<file path="src/rtl/wb_regfile.sv">
// Writeback stage: formats the WB result, commits it to x1..x31, serves two Decode read ports, counts retirements.
// Result/reads are combinational; writes and InstRet update on the next edge; no handshakes, never stalls.
module wb_regfile #(
  parameter bit BYPASS        = 1'b1,
  parameter int INSTRET_WIDTH = 64
) (
  input  logic                     clk,
  input  logic                     reset,
  input  logic                     ValidW,
  input  logic                     RegWriteW,
  input  logic [1:0]               ResultSrcW,
  input  logic [2:0]               LoadFunct3W,
  input  logic [31:0]              ALUResultW,
  input  logic [31:0]              ReadDataW,
  input  logic [4:0]               RdW,
  input  logic [31:0]              PCPlus4W,
  input  logic [4:0]               Rs1D,
  input  logic [4:0]               Rs2D,
  output logic [31:0]              RD1D,
  output logic [31:0]              RD2D,
  output logic [31:0]              ResultW,
  output logic                     WeW,
  output logic [INSTRET_WIDTH-1:0] InstRet
);

  logic [31:0]              regs_q [31:1];
  logic [31:0]              regs_d [31:1];
  logic [INSTRET_WIDTH-1:0] instret_q;
  logic [INSTRET_WIDTH-1:0] instret_d;

  logic [7:0]  load_byte;
  logic [15:0] load_half;
  logic [31:0] load_data;

  // Memory returns the aligned word; the low address bits pick the lane.
  always_comb begin
    load_byte = 8'h00;
    case (ALUResultW[1:0])
      2'd0:    load_byte = ReadDataW[7:0];
      2'd1:    load_byte = ReadDataW[15:8];
      2'd2:    load_byte = ReadDataW[23:16];
      default: load_byte = ReadDataW[31:24];
    endcase
  end

  always_comb begin
    load_half = ALUResultW[1] ? ReadDataW[31:16] : ReadDataW[15:0];
  end

  always_comb begin
    load_data = ReadDataW;
    case (LoadFunct3W)
      3'b000:  load_data = {{24{load_byte[7]}}, load_byte};
      3'b001:  load_data = {{16{load_half[15]}}, load_half};
      3'b100:  load_data = {24'h000000, load_byte};
      3'b101:  load_data = {16'h0000, load_half};
      default: load_data = ReadDataW;
    endcase
  end

  always_comb begin
    ResultW = ALUResultW;
    case (ResultSrcW)
      2'b01:   ResultW = load_data;
      2'b10:   ResultW = PCPlus4W;
      default: ResultW = ALUResultW;
    endcase
  end

  always_comb begin
    WeW = ValidW && RegWriteW && (RdW != 5'd0);
  end

  always_comb begin
    for (int i = 1; i < 32; i++) begin
      regs_d[i] = (WeW && (RdW == 5'(i))) ? ResultW : regs_q[i];
    end
  end

  always_comb begin
    instret_d = ValidW ? instret_q + 1'b1 : instret_q;
  end

  always_ff @(posedge clk) begin
    if (reset) begin
      for (int i = 1; i < 32; i++) begin
        regs_q[i] <= 32'h0;
      end
      instret_q <= '0;
    end else begin
      for (int i = 1; i < 32; i++) begin
        regs_q[i] <= regs_d[i];
      end
      instret_q <= instret_d;
    end
  end

  // x0 has no storage; the write-through path only exists when BYPASS is set.
  always_comb begin
    RD1D = 32'h0;
    if (Rs1D != 5'd0) begin
      if (BYPASS && WeW && (Rs1D == RdW)) RD1D = ResultW;
      else                                RD1D = regs_q[Rs1D];
    end
  end

  always_comb begin
    RD2D = 32'h0;
    if (Rs2D != 5'd0) begin
      if (BYPASS && WeW && (Rs2D == RdW)) RD2D = ResultW;
      else                                RD2D = regs_q[Rs2D];
    end
  end

  assign InstRet = instret_q;

endmodule

</file>
<file path="config.mk">
export PLATFORM = ihp-sg13g2
export DESIGN_NAME = wb_regfile
export DESIGN_NICKNAME = d
export VERILOG_FILES = /design/src/rtl/wb_regfile.sv
export SDC_FILE = /design/constraint.sdc
export NUM_CORES = 2
export LEC_CHECK = 0
export BUFFER_PORTS_ARGS = -buffer_cell sg13g2_buf_4
export CAP_MARGIN = 30
export CORE_MARGIN = 20
export CORE_UTILIZATION = 30
export CTS_BUF_LIST = sg13g2_buf_4 sg13g2_buf_8
export DETAILED_ROUTE_END_ITERATION = 16
export PLACE_DENSITY = 0.43
export SYNTH_ARGS = -nofsm -noshare
export SYNTH_HDL_FRONTEND = slang
export SYNTH_SLANG_ARGS = --single-unit
export TNS_END_PERCENT = 100
</file>
<file path="constraint.sdc">
create_clock -name clk -period 1.8 [get_ports clk]
set_input_delay 0.09 -clock clk [delete_from_list [all_inputs] [get_ports clk]]
set_output_delay 0.09 -clock clk [all_outputs]
set_load 0.03 [all_outputs]
</file>
; ---- Word-level counts from Yosys, hierarchy flattened
; Memory sizes are Yosys's and may differ from the RTL's.
; Index checks and enable logic that the tools add are counted.
[word_totals]
register_bits = 64
ramBits = 992
in_bits = 120
out_inout_bits = 161
wordCells = 249
memories = 1
[memory_table]
columns = memory, words, word_bits, read_ports, rd_ports_with_merged_regs, wr, line
row1 = regs_q, 31, 32, 2, 0, 31, 26  ; logic [31:0] regs_q [31:1];
[classes]
add_sub_neg = 1
eq_ne = 71
n_mux = 73
bitwise = 31
reduce_logical = 71
[op_table]
columns = operator, n
row1 = 32-bit 2-to-1 mux, 66
row2 = 32-bit one-hot mux with 4 select lines, 1
row3 = "5-bit == test, second input constant", 16
row4 = "64-bit by 1-bit adder with 64-bit output, second input constant", 1
row5 = 32-bit one-hot mux with 2 select lines, 1
row6 = 2-bit AND reduction, 31
row7 = "5-bit by 4-bit == test with 1-bit output, second input constant", 8
row8 = 1-bit logical AND, 35
row9 = "1-bit != test, second input constant", 31
row10 = 1-bit bitwise OR, 31
row11 = 8-bit one-hot mux with 3 select lines, 1
row12 = "5-bit by 3-bit == test with 1-bit output, second input constant", 4
row13 = 16-bit 2-to-1 mux, 1
row14 = 5-bit nonzero test, 3
row15 = "5-bit by 2-bit == test with 1-bit output, second input constant", 2
row16 = 5-bit == test, 2
row17 = "3-bit == test, second input constant", 2
row18 = "5-bit by 1-bit == test with 1-bit output, second input constant", 1
row19 = "2-bit by 1-bit == test with 1-bit output, second input constant", 2
row20 = "2-bit == test, second input constant", 2
row21 = "3-bit by 1-bit == test with 1-bit output, second input constant", 1
row22 = 3-bit logical NOT, 1
row23 = 1-bit 2-to-1 mux, 3
row24 = 2-bit logical NOT, 1

; ---- Longest topological paths before layout
[logic_depth]
ltp_word = 6
ltp_mapped = 12
ltp_nobuf = 8

; ---- Least setup slack after synthesis
; OpenSTA, ideal clock, no wires.
[synth_timing]
path_kind = reg-to-reg
from = register instret_q[40], in the netlist InstRet[40]
to = register instret_q[59], in the netlist InstRet[59]
setup_time_ns = 0.124
arrival_ns = 1.368
required_time_ns = 1.676
path_slack_ns = 0.308
stages_incl_launch_ff = 10
n_path_buf = 3
period_less_slack_ns = 1.492
cell_sequence = dfrbpq_1 -> nand4_1 -> buf_2 -> or2_1 -> buf_4 -> or4_1 -> buf_2 -> nor4_1 -> xnor2_1 -> nor2_1
[synth_via]
elab_chain_cells = 1
[synth_rtl]
columns = element, line
row1 = from (decl), 28  ; logic [INSTRET_WIDTH-1:0] instret_q;
row2 = from (signal assigned), 94  ; instret_q <= instret_d;
row3 = 64-bit by 1-bit adder with 64-bit output, 81  ; instret_d = ValidW ? instret_q + 1'b1 : instret_q;
; No other way between the ends.
; A chain may end at the register's enable or synchronous reset.

==> results.py <==
metrics = {
    "floorplan": {
        "taps": 0,
        "io_pins": 281,
        "die_w_um": 659,
        "die_area_mm2": 0.434,
        "floorplan.initialDensity_pct": 30.3,
        "fp.dieH_um": 659,
        "core_mm2": 0.379,
        "rows": 162,
    },
    "routing": {
        "dr.pass1.iters": 5,
        "drt_iter0_markers": 3760,
        "ant_nets": 0,
        "routed_wl_um": 394000,
        "vias": 55100,
        "wl_per_cell_um": 48.2,
        "routed_via_density": 6.74,
        "drc": 0,
    },
    "yosys": {
        "synth_area_mm2": 0.115,
        "ys_warn_count": 2,
        "synth_flop_cell": "dfrbpq_1",
        "avgSynthCellArea_um2": 19.5,
        "synthCells": 5873,
        "synth_area_leaders": "dfrbpq_1 (45%), mux4_1 (13%), nand3b_1 (11%)",
        "synth_top_cell_area_share_pct": 45.1,
        "yosysMostFrequentCell": "o21ai_1",
        "yosysSeqAreaShare_pct": 45.1,
        "synth_common_cells": "o21ai_1 (1140), dfrbpq_1 (1056), nand3b_1 (1004)",
        "ys_ff_latch": 1056,
        "yosys.area.top_type": "dfrbpq_1",
        "yosysUniqueCellTypes": 37,
    },
    "final_layout": {
        "drive_above_1_share_pct": 20.8,
        "utilization_pct": 37.7,
        "areaGrowthSynthToFinish_pct": 24.4,
        "final_area_mm2": 0.143,
        "nets": 8281,
    },
    "critical_path": {
        "critPathKind": "reg2out",
        "worstPathCellList": "mux4_1 > nand2b_1 > a21oi_1 > nor4_1 > buf_4 > a221oi_1 > buf_4 > buf_8",
        "cp_num_buf_inv": 3,
        "end_kind": "primary output",
        "crit_arrival_ns": 2.19,
        "crit_fanout": 3,
        "start_kind": "flip-flop",
        "max_stage_delay_ns": 0.35,
        "cp.required_ns": 1.71,
        "crit_path_frequent_cell": "buf_4",
        "critPathSlowestCell": "a221oi_1",
        "crit_family": "compound AO/OA/AOI/OAI gates",
    },
    "sta": {
        "setup_viol": 17,
        "hold_viol": 0,
        "setup_slack_ns": -0.479,
        "fmax_mhz": 439,
        "rsz0062_at_grt": "yes",
        "slew_violations": 0,
        "fin_crit_sh_pct": 127,
        "fin_crit_ns": 2.28,
        "drv_fanout": 2,
        "skew_ns": 0.0183,
        "worst_slew_pin_slew_ns": 0.549,
        "relSlewSlack_pct": 78.1,
    },
    "outcome": {
        "violations": "fanout limit, setup timing",
        "status": "finished, violations left",
    },
    "place": {
        "hpwl_um": 315000,
        "dp_slack_ns": -0.455,
        "place_area_mm2": 0.136,
        "place.gp.congestion": 0.515,
        "port_buffers": 280,
    },
    "clocking": {
        "htreeDepth": 5,
        "clk_path_buf_depth": 4,
        "cts-root-buf": "buf_8",
        "clkLatencyLatePin_ns": 0.50,
        "path_clk_slew_ns": 0.03,
        "cts_sinks": 1056,
        "cts_buffers": 184,
        "tritoncts": "built",
    },
    "global_routing": {
        "grt_use_metal3_pct": 19.0,
        "grt_pass1_wl_um": 533000,
        "globalRoutemetal2Util_pct": 26.4,
        "grt_start_max_net_pins": 17,
        "metal4_usage_pct": 0.507,
        "antenna_found_initial": 11,
        "grt-busiest-layer": "Metal2",
        "overflow": 0,
        "grt_usage_pct": 11.3,
        "grt_pass1_vias": 55900,
    },
    "power": {
        "vdd_ir_drop_max_uv": 15800,
        "intPower_w": 0.0429,
        "power_w": 0.0533,
        "p_clk_share_pct": 27.9,
        "p_comb_share_pct": 12.3,
        "p_per_area_mw_per_mm2": 373,
        "p_sw_share_pct": 19.6,
        "p_sw_w": 0.0104,
        "p_leak_nw": 15600,
        "power_frac_seq_pct": 59.9,
    },
    "flow_run": {
        "max-cap-violations": 0,
    },
    "min_path": {
        "min_path_type": "in2reg",
    },
}
power by group through the flow:
stage	clock network, W	logic, W	registers, W
floorplan	0	0.00351	0.0322
global placement	0	0.00640	0.0322
detailed placement	0	0.00638	0.0322
CTS	0.0149	0.00652	0.0319
global route	0.0159	0.00695	0.0319
finish	0.0149	0.00655	0.0319
through the flow:
stage | instances | setup TNS, ns | hold slack, ns
after floorplan | 6928 | 0 | 0.279
after global placement | 7903 | -4.40 | 0.295
after detailed placement | 7904 | -4.63 | 0.300
after CTS | 8165 | -6.67 | 0.00593
after global routing | 8181 | -12.48 | 0.0167
final | 8185 | -1.96 | 0.0775
worst min-delay path, stage by stage:
cell and delay [ns]:
buf_4 0.06, inv_1 0.05, a22oi_1 0.08, o21ai_1 0.08
buf_8 0.11, o21ai_1 0.07
state kept, by name (all words and copies together), names as in the netlist:
| name | flops |
|---|---|
| InstRet | 64 |
| regs_q | 992 |
path summary, 6_finish.rpt:
path                                     start        endpoint  slack, ns  cells past startpoint
worst max-delay path             regs_q[20][6]         RD2D[6]      -0.48                      8
worst min-delay path            ALUResultW[19]  regs_q[29][19]       0.08                      6
worst max register to register      InstRet[6]     InstRet[29]       0.10                      6
worst min register to register  regs_q[21][14]  regs_q[21][14]       0.31                      2
per-layer routing:
layer   vias to the layer above  routed length [µm]
Metal1                    26600                   -
Metal3                     1446              182000
Metal4                       28               14700
Metal2                    27000              198000
Metal5                        -                 248
cell type report:
class / instances / area [µm²]
multi-input cells: 3938 / 54300
tie cells: 1056 / 7660
flip-flops and latches: 1056 / 52300
clock buffers: 191 / 4510
diodes: 4 / 21.8
fillers: 23700 / 236000
inverters: 82 / 454
clock inverters: 15 / 96.2
repair buffers: 1843 / 23500
timing repair:
action / 4_1_cts / 5_1_grt
pin swaps: 147 / 87
setup buffers: 66 / 17
endpoints found under the setup margin: 60 / 67
hold endpoints to repair: 31 / 0
gates resized for setup: 348 / 117
cloned: 0 / 0
hold buffers: 10 / 0
cell usage in the layout (no fill, tap or decap), types with 33 or more instances in the layout:
cell type and instances:
a21oi_1 63, a21oi_2 33, a221oi_1 99, a22oi_1 162, and2_1 33, buf_1 743
buf_16 42, buf_2 307, buf_4 462, buf_8 470, dfrbpq_1 747, dfrbpq_2 309
inv_1 87, mux2_1 176, mux4_1 401, nand2_1 125, nand2b_1 77, nand3_1 75
nand3b_1 1004, nand4_1 39, nor2_1 183, nor2b_1 49, nor3_1 46, o21ai_1 1140
tiehi 1056, xnor2_1 48
kinds of logic after synthesis:
family	share of synthesized area [%]
AOI/OAI and AO/OA	12.9
xor gates and xnor gates	0.885
buffers and inverters	8.04
DFF	45.1
muxes	16.1
other	0.00632
and+or+nand+nor	17.0
Power figures use the tool's default switching activity.
